File: config.mk
export PLATFORM = asap7
export DESIGN_NAME = div_unit
export DESIGN_NICKNAME = d
export VERILOG_FILES = /design/src/rtl/div_pkg.sv /design/src/rtl/div_step.sv /design/src/rtl/div_unit.sv
export SDC_FILE = /design/constraint.sdc
export NUM_CORES = 1
export LEC_CHECK = 0
export ABC_CLOCK_PERIOD_IN_PS = 1600
export BUFFER_PORTS_ARGS = -buffer_cell BUFx2_ASAP7_75t_R
export CAP_MARGIN = 25
export CORE_MARGIN = 0.75
export CORE_UTILIZATION = 62
export CORNER = BC
export CTS_CLUSTER_SIZE = 28
export DETAILED_ROUTE_END_ITERATION = 16
export PLACE_DENSITY = 0.83
export REMOVE_ABC_BUFFERS = 1
export SLEW_MARGIN = 5
export SYNTH_ARGS = -nofsm -noshare
export SYNTH_HDL_FRONTEND = slang
export SYNTH_HIERARCHICAL = 1
export SYNTH_MINIMUM_KEEP_SIZE = 0
export SYNTH_SLANG_ARGS = --single-unit
export TNS_END_PERCENT = 50
File: constraint.sdc
# times in ps, capacitances in fF
create_clock -name clk -period 1600 [get_ports clk]
set_input_delay 480 -clock clk [delete_from_list [all_inputs] [get_ports clk]]
set_output_delay 480 -clock clk [all_outputs]
set_load 0.5 [all_outputs]
File: src/rtl/div_pkg.sv
// Shared types and constants for the iterative divider.
package div_pkg;

    localparam int unsigned DEF_DATA_WIDTH = 32;

    // Counter width for a DATA_WIDTH-iteration divide (counts 0 .. DATA_WIDTH-1).
    function automatic int unsigned cnt_width(input int unsigned w);
        return (w <= 2) ? 1 : $clog2(w);
    endfunction

    localparam int unsigned DEF_CNT_WIDTH = cnt_width(DEF_DATA_WIDTH);

    typedef enum logic [1:0] {
        IDLE = 2'd0,
        BUSY = 2'd1,
        DONE = 2'd2
    } state_t;

endpackage

File: src/rtl/div_step.sv
// One restoring shift-subtract iteration: shift in a dividend bit, trial subtract, restore on borrow.
module div_step
    import div_pkg::*;
#(
    parameter int unsigned W = DEF_DATA_WIDTH
) (
    input  logic [W:0]   rem_in,
    input  logic         in_bit,
    input  logic [W-1:0] dvs,
    output logic [W:0]   rem_out,
    output logic         quo_bit
);

    logic [W+1:0] shifted;
    logic [W+1:0] diff;

    // Partial remainder is always below the divisor, so the shifted value never overflows W+2 bits.
    always_comb begin
        shifted = {rem_in, in_bit};
        diff    = shifted - {2'b00, dvs};
        quo_bit = ~diff[W+1];
        rem_out = quo_bit ? diff[W:0] : shifted[W:0];
    end

endmodule

File: src/rtl/div_unit.sv
// Iterative restoring divider, signed/unsigned, valid/ready on both sides.
module div_unit
    import div_pkg::*;
#(
    parameter int unsigned DATA_WIDTH = DEF_DATA_WIDTH
) (
    input  logic                  clk,
    input  logic                  rst,
    input  logic                  in_valid,
    output logic                  in_ready,
    input  logic [DATA_WIDTH-1:0] dividend,
    input  logic [DATA_WIDTH-1:0] divisor,
    input  logic                  is_signed,
    output logic                  out_valid,
    input  logic                  out_ready,
    output logic [DATA_WIDTH-1:0] quotient,
    output logic [DATA_WIDTH-1:0] remainder,
    output logic                  div_by_zero
);

    localparam int unsigned   W         = DATA_WIDTH;
    localparam int unsigned   CW        = cnt_width(DATA_WIDTH);
    localparam logic [CW-1:0] LAST_ITER = CW'(DATA_WIDTH - 1);

    state_t        state;
    state_t        state_next;

    logic [CW-1:0] iter_cnt;
    logic [W:0]    part_rem;
    logic [W-1:0]  dvd_shift;
    logic [W-1:0]  dvs_mag;
    logic [W-2:0]  quo_shift;
    logic          neg_quo;
    logic          neg_rem;

    logic [W:0]    rem_next;
    logic          quo_bit;
    logic [W-1:0]  quo_next;
    logic [W-1:0]  rem_mag;

    logic          accept;
    logic          dvs_zero;
    logic          last_iter;
    logic          dvd_neg;
    logic          dvs_neg;

    // Handshake and operand decode.
    assign dvd_neg   = is_signed & dividend[W-1];
    assign dvs_neg   = is_signed & divisor[W-1];
    assign accept    = (state == IDLE) & in_valid;
    assign dvs_zero  = (divisor == '0);
    assign last_iter = (iter_cnt == LAST_ITER);
    assign quo_next  = {quo_shift, quo_bit};
    assign rem_mag   = rem_next[W-1:0];

    // Handshake outputs are pure decodes of the state register; reset masks in_ready.
    assign in_ready  = (state == IDLE) & ~rst;
    assign out_valid = (state == DONE);

    div_step #(
        .W (W)
    ) u_step (
        .rem_in  (part_rem),
        .in_bit  (dvd_shift[W-1]),
        .dvs     (dvs_mag),
        .rem_out (rem_next),
        .quo_bit (quo_bit)
    );

    // State register.
    always_ff @(posedge clk or posedge rst) begin
        if (rst) begin
            state <= IDLE;
        end else begin
            state <= state_next;
        end
    end

    // Next-state logic; zero divisor skips the iteration phase entirely.
    always_comb begin
        state_next = state;
        case (state)
            IDLE: begin
                if (in_valid) begin
                    state_next = dvs_zero ? DONE : BUSY;
                end
            end
            BUSY: begin
                if (last_iter) begin
                    state_next = DONE;
                end
            end
            DONE: begin
                if (out_ready) begin
                    state_next = IDLE;
                end
            end
            default: state_next = IDLE;
        endcase
    end

    // Working registers: magnitudes and sign flags captured at accept, shifted once per BUSY cycle.
    always_ff @(posedge clk or posedge rst) begin
        if (rst) begin
            iter_cnt  <= '0;
            part_rem  <= '0;
            dvd_shift <= '0;
            dvs_mag   <= '0;
            quo_shift <= '0;
            neg_quo   <= 1'b0;
            neg_rem   <= 1'b0;
        end else if (accept) begin
            iter_cnt  <= '0;
            part_rem  <= '0;
            quo_shift <= '0;
            dvd_shift <= dvd_neg ? -dividend : dividend;
            dvs_mag   <= dvs_neg ? -divisor : divisor;
            neg_quo   <= dvd_neg ^ dvs_neg;
            neg_rem   <= dvd_neg;
        end else if (state == BUSY) begin
            iter_cnt  <= iter_cnt + CW'(1);
            part_rem  <= rem_next;
            dvd_shift <= {dvd_shift[W-2:0], 1'b0};
            quo_shift <= quo_next[W-2:0];
        end
    end

    // Result registers: loaded on DONE entry (sign-corrected) and held until the next result.
    always_ff @(posedge clk or posedge rst) begin
        if (rst) begin
            quotient    <= '0;
            remainder   <= '0;
            div_by_zero <= 1'b0;
        end else if (accept && dvs_zero) begin
            quotient    <= '1;
            remainder   <= dividend;
            div_by_zero <= 1'b1;
        end else if ((state == BUSY) && last_iter) begin
            quotient    <= neg_quo ? -quo_next : quo_next;
            remainder   <= neg_rem ? -rem_mag : rem_mag;
            div_by_zero <= 1'b0;
        end
    end

endmodule

# [Word level (Yosys, flattened, before mapping)]
# Index checks and enable logic that the tools add are counted.
[word_totals] regBits=202 output_inout_bits=67 word_cells=61
[classes] addsub=6 eq_ne=6 n_mux=24 bitwise=7 reduce_logical=7
[op_table] operator="32-bit two-way mux" n=10
[op_table] operator="32-bit negator" n=4
[op_table] operator="33-bit two-way mux" n=3
[op_table] operator="31-bit two-way mux" n=2
[op_table] operator="34-bit by 32-bit subtractor with 34-bit output" n=1
[op_table] operator="32-bit zero test" n=1
[op_table] operator="5-bit two-way mux" n=2
[op_table] operator="2-bit two-way mux" n=4
[op_table] operator="2-bit one-hot mux with 3 select lines" n=1
[op_table] operator="5-bit by 1-bit adder with 5-bit output (second input constant)" n=1
[op_table] operator="5-bit equality test (second input constant)" n=1
[op_table] operator="1-bit bitwise AND" n=4
[op_table] operator="2-bit inequality test (second input constant)" n=2
[op_table] operator="2-bit nonzero test" n=2
[op_table] operator="3-bit AND reduction" n=1
[op_table] operator="2-bit by 1-bit equality test with 1-bit output (second input constant)" n=1
[op_table] operator="2-bit equality test (second input constant)" n=1
[op_table] operator="1-bit logical AND" n=2
[op_table] operator="2-bit zero test" n=1
[op_table] operator="1-bit two-way mux" n=2
[op_table] operator="2-bit by 1-bit inequality test with 1-bit output (second input constant)" n=1
[op_table] operator="1-bit inverter" n=2
[op_table] operator="1-bit XOR" n=1

# [Depth between registers and ports, before layout]
# Gate-level depths: netlist of the first run.
[depth] ltp_word=6 ltp_mapped=19 depth_no_buf=18

# [Hierarchy]
# Netlist of the first run, hierarchy kept.
[by_module_without_submodules] mod="div_unit" instances=1 cells_each=1326 area_per_inst_um2=182.848 seq_area_each_um2=76.574
[by_module_without_submodules] mod="div_step" instances=1 cells_each=469 area_per_inst_um2=52.838 seq_area_each_um2=0.000

# [Worst setup path before layout of the first run]
# OpenSTA, ideal clock, no wires.
[synth_timing] kind="input to output" from="in rst" to="out in_ready" arrival_time_ps=955.1 path_slack_ps=164.9 stages=2 path_buffers=0 cell_sequence="INVx1 -> AND3x1"
[synth_via] elab_chain_len=2
[synth_rtl] item="from (decl)" line_no="div_unit.sv:8" text="input logic rst,"
[synth_rtl] item="1-bit inverter" line_no="div_unit.sv:57" text="assign in_ready = (state == IDLE) & ~rst;"
[synth_rtl] item="1-bit bitwise AND" line_no="div_unit.sv:57"
[synth_rtl] item="to (decl)" line_no="div_unit.sv:10" text="output logic in_ready,"
# No other way between the ends.

# [Worst setup path in the final report of the first run]
# Ends and elaborated chain as after synthesis.

==> metrics list, run 1 <==
- The floorplan step defined a die boundary enclosing 440.9 µm².
- Vias per inst: 7.814
- The routed design uses 652 µm of M4 wire.
* GR Overflow Total: 0
* CTS tree: done
* Shortest period the worst path allows: 1079 ps
* Worst-case register-to-register setup slack: 1016 ps
* Largest net degree at the start of global routing: 84
- Clock input transition at the sequential cells of the worst setup and hold paths: 12 ps
- Of the cells placed in the final design, the portion with a size suffix greater than 1 is 32.82%.
* Clock tree root buffer cell: BUFx4
- Via count: 17300
* Data required, critical path: 1120 ps
* Slew at the pin closest to its max-slew limit: 237.4 ps
* Net count of the finished layout: 2124
- From bottom edge to top edge, the die measures 21.00 µm.
- Vias in the first global route: 15220
* Number of clock buffers inserted by TritonCTS: 25
- Post-synthesis cell type count: 44
* Worst flop-to-flop path startpoint: part_rem[3]$_DFFE_PP0P_
- CP Capture Point: in_ready
* PwrDens: 7061 mW/mm²
- In the routed design, unresolved DRC markers number 0.
* Post-Synthesis Cell Area: 235.7 µm²
* Top Ports: 136
- In this run the number of H-tree levels came out at 1.
- For this run, the top clock speed supported by timing is 926.7 MHz.
- For this run, asynchronously set or reset flops after synthesis account for 100.0%.
- Standard-cell row count: 71
- Measured along the x axis, the die boundary spans 21.00 µm.
- The endpoint identified for the worst register-to-register timing path is remainder[30]$_DFFE_PP0P_.
- Overall power consumption after layout is estimated at 1.816 mW.
- Number of cells traversed by the worst register-to-register path: 16
* Setup Fix Bufs, Post-CTS: 0
- Max-slew violation count: 0
- Detailed routing placed a total of 2.339 mm of wire on M3.
- # setup viols final: 0
- Buffer depth of the longest clock path: 3
- Gr usage total: 12.91%
- Wire length of the first global-routing pass: 7.525 mm
* Post-DR wirelength/cell: 2.150 µm
* Clock Latency Late Sink: 74 ps
* Critical Path Sink Type: output port
- Leakage Power: 150.5 nW
- Adding up every negative setup slack in the final design gives 0 ps.
- Once detail routing completed, the nets flagged for antenna violations numbered 0.
- For this block, the initial DRC count from the detailed router was 587.
- Reg area: 76.57 µm²
- Clock tree synthesis found a total of 202 sinks.
- Area growth, synth to finish: 9.124%
- Per-instance average area after synthesis: 0.1313 µm²
* Area occupied by multi-input gates: 141.5 µm²
- DP Wirelength: 3.530 mm
- Register bit total from synthesis: 202
- The worst pin sits at a relative slew slack of 25.81%.
- Post-place setup slack: 525.4 ps
* Crit path launch type: input port
- For this run, the number of Yosys warnings is 33.
- Ant. Diodes: 0
- Number of hold-slack violations in the final timing report: 0
* # port buffers: 135
- RSZ-0062 raised after global routing: false
- For this run, the number of standard cells in the final layout without fillers is 2214.
- The worst-case IR drop observed on VDD is 2189 µV.
* Post-CTS Hold Buffers: 0
* Data arrival at the endpoint of the critical path: 599 ps
- Setup slack on the critical path of the routed design comes to 520.8 ps.
- The path class of the tightest hold or removal check is register to register.
* Launch point of the worst path: rst
- Filler cell count in the final layout: 1992
* Most used flip-flop cell after synthesis: DFFASRHQNx1
- Final Routed Wirelength: 4.759 mm
* Sequential element share of the synthesized area: 32.49%
- Kind of critical path: input port to output port
- Post-CTS repair changed the size of 0 cells.
- Before antenna repair, the detailed router went through 4 iterations.
- The initial utilization of the core area, before any placement, comes to 63.24%.
- Post-Syn Instances: 1795
* Highest net fanout along the worst path: 59
- Core area: 372.7 µm²
- Counting tap cells, the placed design contains a total of 2168 instances.
- Tcrit/Tclk final: 67.45%
- The run finished with clean final reports.
- Routability-driven placement finished with a final weighted congestion of 0.6036.
- Max cap viols: 0
* Tightest hold margin: 39.46 ps
* WL M2: 1.644 mm
- The clock arrives with 6.364 ps of skew.
how the worst min path moves through the flow:
stage | slack (ps) | cells past startpoint | endpoint | startpoint
6_report | 39 | 1 | quotient[3]$_DFFE_PP0P_ | quotient[3]$_DFFE_PP0P_
5_1_grt | 41 | 1 | quotient[3]$_DFFE_PP0P_ | quotient[3]$_DFFE_PP0P_
4_1_cts | 39 | 1 | quotient[3]$_DFFE_PP0P_ | quotient[3]$_DFFE_PP0P_
3_5_place_dp | 39 | 1 | quotient[3]$_DFFE_PP0P_ | quotient[3]$_DFFE_PP0P_
3_3_place_gp | 39 | 1 | quotient[3]$_DFFE_PP0P_ | quotient[3]$_DFFE_PP0P_
2_1_floorplan | 37 | 1 | quotient[3]$_DFFE_PP0P_ | quotient[3]$_DFFE_PP0P_
metal layers:
metal	global-route usage [%]	up-vias	part of all wire [%]
M7	0	-	0
M6	0	0	0
M5	2.267	0	2.6
M4	2.376	127	14
M3	26.46	1333	49
M2	32.01	9374	35
M1	-	6467	-
metrics by stage:
step,utilization (%),area [µm²]
2_1_floorplan,-,235.8
3_3_place_gp,67.25,250.6
3_5_place_dp,67.25,250.6
4_1_cts,68.93,256.9
5_1_grt,69.01,257.2
6_report,69.01,257.2
cells in the final DEF (no fill, tap or decap), types with 6 or more instances in the layout:
cell type / n
XNOR2x2: 112
AND2x2: 65
OR2x2: 63
AOI211x1: 8
AO22x1: 8
NOR2x1: 30
AOI21x1: 41
AND4x1: 23
OA31x2: 12
BUFx2: 148
NOR3x1: 6
DFFASRHQNx1: 202
OA211x2: 39
AO31x2: 13
NAND2x1: 78
TIEHIx1: 202
MAJx2: 19
OR4x1: 36
XOR2x2: 60
AO221x1: 13
OAI21x1: 45
INVx1: 206
XNOR2x1: 27
AO32x1: 19
OR5x1: 16
AO21x1: 186
AND3x1: 121
OR3x1: 110
BUFx3: 6
OA21x2: 94
BUFx8: 25
power breakdown:
group          internal, mW  total, mW  switching (mW)
Sequential            0.302      0.360          0.0574
Combinational         0.683       1.29           0.610
Clock                0.0943      0.163          0.0690
Total                  1.08       1.82           0.736
cell families (layout without fill, tap and decap cells):
kind of cell,Yosys count,in the layout,synth area share [%]
AO/OA/AOI/OAI,493,493,23.38
AND/OR/NAND/NOR,561,561,21.76
adder cells (fa/ha/maj),20,20,1.144
XOR/XNOR,199,199,13.71
flip-flops,202,202,32.49
buffers and inverters,319,395,7.504
other,1,202,0.01856
synth_stat cells, types with 2 or more instances:
master / instances / area, µm²
OR3x1: 111 / 9.710
BUFx3: 9 / 0.7873
AO211x2: 2 / 0.4666
OA211x2: 39 / 4.549
AOI211x1: 8 / 1.400
XNOR2x1: 27 / 4.724
MAJx2: 19 / 2.493
AND2x2: 65 / 5.686
AND4x1: 23 / 2.347
AND5x1: 5 / 0.5832
NOR3x1: 6 / 0.9623
AO31x2: 13 / 3.033
NOR2x1: 30 / 2.624
AND3x1: 122 / 10.67
AOI22x1: 5 / 0.7290
AO222x2: 2 / 0.3499
BUFx2: 98 / 7.144
DFFASRHQNx1: 202 / 76.57
OA21x2: 94 / 9.594
NAND2x1: 79 / 6.911
OAI21x1: 45 / 5.249
OR2x2: 63 / 5.511
AO32x1: 19 / 2.216
AO22x1: 8 / 1.050
OR4x1: 36 / 3.674
OA31x2: 12 / 2.624
AO221x1: 13 / 1.895
BUFx6f: 4 / 0.5832
AO21x2: 3 / 0.3062
OR5x1: 16 / 1.866
AOI21x1: 41 / 4.782
NAND3x1: 3 / 0.4811
XOR2x2: 60 / 9.623
INVx1: 207 / 9.054
XNOR2x2: 112 / 17.96
AO21x1: 186 / 16.27
state kept, by name, summed over array words and instances (netlist names):
name	flops
neg_quo	1
quo_shift	31
iter_cnt	5
quotient	32
part_rem	33
state	2
dvd_shift	32
dvs_mag	32
remainder	32
neg_rem	1
div_by_zero	1
final cells by class:
class                      count  share of cell area [%]
inverter                     207                   3.532
tie                          202                   3.435
tap                          142                   1.610
clock inverter                 2                 0.06236
multi-input combinational   1273                   55.01
clock buffer                  43                   2.370
timing repair buffer         143                   4.212
sequential                   202                   29.77
worst max-delay path, cell delays in order:
cell	delay [ps]
BUFx2	13
INVx3	31
AND3x1	27
BUFx2	14
Note: power is estimated with default switching activity, not from simulation.
==> run 2, diff against run 1 <==
- ABC_AREA: unset -> 1
- ABC_CLOCK_PERIOD_IN_PS: 1600 -> 930
- CORE_UTILIZATION: 62 -> 56
- PLACE_DENSITY: 0.83 -> 0.78
- clock period: 1600 -> 930 ps (I/O delays scaled with it)
==> run 2 against run 1 <==
Net effect:
- sequential share of layout area shrank 2.7 points
- highest routed layer unchanged
- final cell count grew 17%
- critical path type unchanged
- first-iteration DRC count fell by 42%
- via count increased by 7.5%
- sequential power is 27% higher
- die area increased by 21%
- total power increased by 64%
==> metrics list, run 2 <==
* Clock input transition at the sequential cells of the worst setup and hold paths: 13 ps (+2 ps)
* Net count of the finished layout: 2485 (+17%)
* PwrDens: 10540 mW/mm² (+49%)
- Final routed DRC violation total: 0 (unchanged)
* Final ANT Viol Nets: 0 (unchanged)
* Via count: 18600 (+7.5%)
- Worst clock skew: 6.583 ps (+0.2185 ps)
- Post-DR wirelength/cell: 2.094 µm (-2.6%)
- After synthesis, the most frequently instantiated cells are INVx1, NOR2x1, NAND2x1.
- The overall power of the completed layout is 2.986 mW (+64%).
- Die boundary width: 23.09 µm (+10%)
- The cell sitting at the root of the clock tree is a BUFx8.
- The first-pass GRT wire length is 8.546 mm (+14%).
* DP Wirelength: 4.301 mm (+22%)
- Adder and majority cell fraction of the synthesized area: 0.1284% (-1.0 points)
- The number of cells produced by synthesis was 2139 (+19%).
- By area the synthesized netlist is led by DFFASRHQNx1, OAI21x1, NOR2x1, NAND2x1, INVx1.
- The standard-cell row count came to 79 (+11%).
* Fraction of the mapped netlist area in simple logic gates: 27.87% (+6.1 points)
- Data required, critical path: 651 ps (-469 ps)
- The number of H-tree branching levels came to 1 (unchanged).
- The number of input and output port buffers inserted was 135 (unchanged).
* Cell taking the most area after synthesis: DFFASRHQNx1
* Setup Fix Bufs, Post-CTS: 0 (unchanged)
* Clock sink total: 202 (unchanged)
* Final Routed Wirelength: 5.402 mm (+14%)
- The final weighted congestion in routability-driven placement came to 0.6298 (+4.3%).
* Vias per inst: 7.209 (-7.7%)
- The number of unique standard cell types used by synthesis was 40 (-9.1%).
- The violation count after the first detailed-routing iteration was 338 (-42%).
- The number of warnings printed during yosys synthesis is 33 (unchanged).
- STA classifies the critical path endpoint as an output port.
- Max stage delay on crit path: 15 ps (-16 ps)
- The initial cell density of the core was 56.81% (-6.4 points).
- Yosys instantiated no cell more often than INVx1.
* Ant. Diodes: 0 (unchanged)
- Most used cell, CP: BUFx2
* Max cap viols: 0 (unchanged)
* CTS resizes: 0 (unchanged)
- CTS tree: done
- The worst-case clock buffer depth is 3 (unchanged).
* Crit path launch type: input port
* Tcrit/Tclk final: 64.10%
* Filler cell count in the final layout: 2449 (+23%)
* Final TNS setup: 0 ps (unchanged)
- The TritonCTS buffer count is 13 (-48%).
- Core area: 459.6 µm² (+23%)
- Leakage Power: 160.2 nW (+6.5%)
- Timing would allow up to 1677 MHz.
- The flow ran to the end, and the final reports show no timing, DRC or antenna violations.
- Cell-by-cell trace of the critical path: BUFx2 -> NOR2x1 -> BUFx2
- Top Ports: 136 (unchanged)
* Vias in the first global route: 16950 (+11%)
- Post-Synthesis Cell Area: 261.1 µm² (+11%)
* Dominant combinational cell family by area after synthesis: simple AND/OR/NAND/NOR gates
* Highest net fanout along the worst path: 2 (-97%)
- The later-pin clock latency in the skew report came to 64 ps (-10 ps).
- The post-synthesis async set-or-reset flop share came to 100.0% (unchanged).
- Leaving out fill and tap cells, the most frequent cell in the layout is INVx1.
* Shortest period the worst path allows: 596.2 ps
* Commonest non-fill, non-tap cells in the layout: INVx1, NOR2x1, NAND2x1, OAI21x1
* Most used flip-flop cell after synthesis: DFFASRHQNx1
- Kind of critical path: input port to output port
* DR pass1 iterations: 4 (unchanged)
- The slew at the pin closest to its max-slew limit is 284.4 ps (+46.97 ps).
* Number of flip-flops under the largest register name: 33 (unchanged)
- The maximum number of pins on one net before global-route repair is 127 (+51%).
- The total routing usage reported by global routing came to 12.20% (-0.70 points).
- Yosys top cell area share: 29.33% (-3.2 points)
* Xor/xnor cell area share of the yosys netlist: 8.427% (-5.3 points)
- The post-synthesis area per instance was 0.1221 µm² (-7.0%).
- The floorplan die area was 533.2 µm² (+21%).
- The proportion of synthesized chip area in sequential cells is 29.33% (-3.2 points).
- Area growth, synth to finish: 8.477%
* Register bit total from synthesis: 202 (unchanged)
* Slowest CP cell: BUFx2
- The fraction of final layout cells with drive strength greater than 1 is 20.27% (-13 points).
- part_rem holds more flip-flops than any other register.
- The number of setup violations in the final report was 0 (unchanged).
- The peak ir drop on the vdd network was 3913 µV (+79%).
* Number of hold-slack violations in the final timing report: 0 (unchanged)
- RSZ-0062 raised after global routing: false
* Vertical die dimension: 23.09 µm (+10%)
- The worst slew margin relative to its limit is 11.14% (-15 points).
- Post-CTS Hold Buffers: 0 (unchanged)
- The min-delay analysis places its worst path in the category register to register.
- Data arrival at the endpoint of the critical path: 317 ps (-282 ps)
- The max-slew violation count was 0 (unchanged).
- GR Overflow Total: 0 (unchanged)
- The synthesized-area fraction occupied by ao, oa, aoi and oai cells came to 25.08% (+1.7 points).
## run 2: changes by cell type in the layout (fill, tap and decap cells not counted), moves of 73 or more
cell     previous run  this run
NOR2x1             30       280
NAND2x1            78       276
OAI21x1            45       238
INVx1             206       352
AO21x1            186        74
OR3x1             110         4
AND3x1            121        24
AOI21x1            41       114
## run 2: cell type report
cell class                 instances  area [µm²]  share of cell area (%)
clock buffer                      17       4.447                   1.570
clock inverter                     5      0.4811                  0.1699
inverter                         368       16.36                   5.776
multi-input combinational       1484       160.7                   56.74
sequential                       202       76.57                   27.04
tap                              158       4.607                   1.627
tie                              202       8.835                   3.120
timing repair buffer             144       11.21                   3.959
## run 2: critical path: cells and delay by family
| family | cells | cell delay [ps] |
|---|---|---|
| buffers and inverters | 2 | 29 |
| and+or+nand+nor | 1 | 9 |
## run 2: cell families after synthesis
group | count (synthesis)
compound gates | 575
xor+xnor | 137
fa+ha+maj | 2
buf+inv | 452
flops | 202
other cells | 1
simple gates | 770
## run 2: stage by stage
stage | setup slack, ps | instance area (µm²) | hold slack (ps) | util (%) | cells
detailed placement | 334.1 | 278.3 | 37.87 | 60.55 | 2558
finish | 333.8 | 283.2 | 37.96 | 61.63 | 2580
global placement | 333.9 | 277.5 | 37.24 | 60.38 | 2555
floorplan | 94.32 | 262.3 | 36.35 | - | 2256
CTS | 334.0 | 283.2 | 38.06 | 61.63 | 2580
global route | 332.0 | 283.2 | 38.63 | 61.63 | 2580
## run 2: path summary, 6_finish.rpt
kind,start,endpoint,slack (ps),cells past startpoint
setup / recovery,rst,in_ready,334,3
hold / removal,dvd_shift[1]$_DFFE_PP0P_,dvd_shift[1]$_DFFE_PP0P_,38,1
setup reg to reg,part_rem[18]$_DFFE_PP0P_,remainder[25]$_DFFE_PP0P_,408,20
hold reg to reg,dvd_shift[1]$_DFFE_PP0P_,dvd_shift[1]$_DFFE_PP0P_,38,1
max in group asynchronous,rst,remainder[13]$_DFFE_PP0P_,525,4
min in group asynchronous,rst,iter_cnt[1]$_DFFE_PP0P_,228,2
## run 2: per-layer routing
layer	up-vias	track usage (%)	wire length, µm	part of all wire [%]
M1	7168	-	-	-
M6	0	0	0	0
M7	-	0	0	0
M5	0	1.822	96	1.8
M2	10180	29.53	1979	37
M3	1158	25.72	2740	51
M4	93	2.297	586	11
## run 2: report_power, final
| group | total, mW | internal [mW] | switching [mW] |
|---|---|---|---|
| clock network | 0.261 | 0.137 | 0.124 |
| registers | 0.459 | 0.392 | 0.0668 |
| logic | 2.27 | 0.867 | 1.40 |
| total | 2.99 | 1.40 | 1.59 |
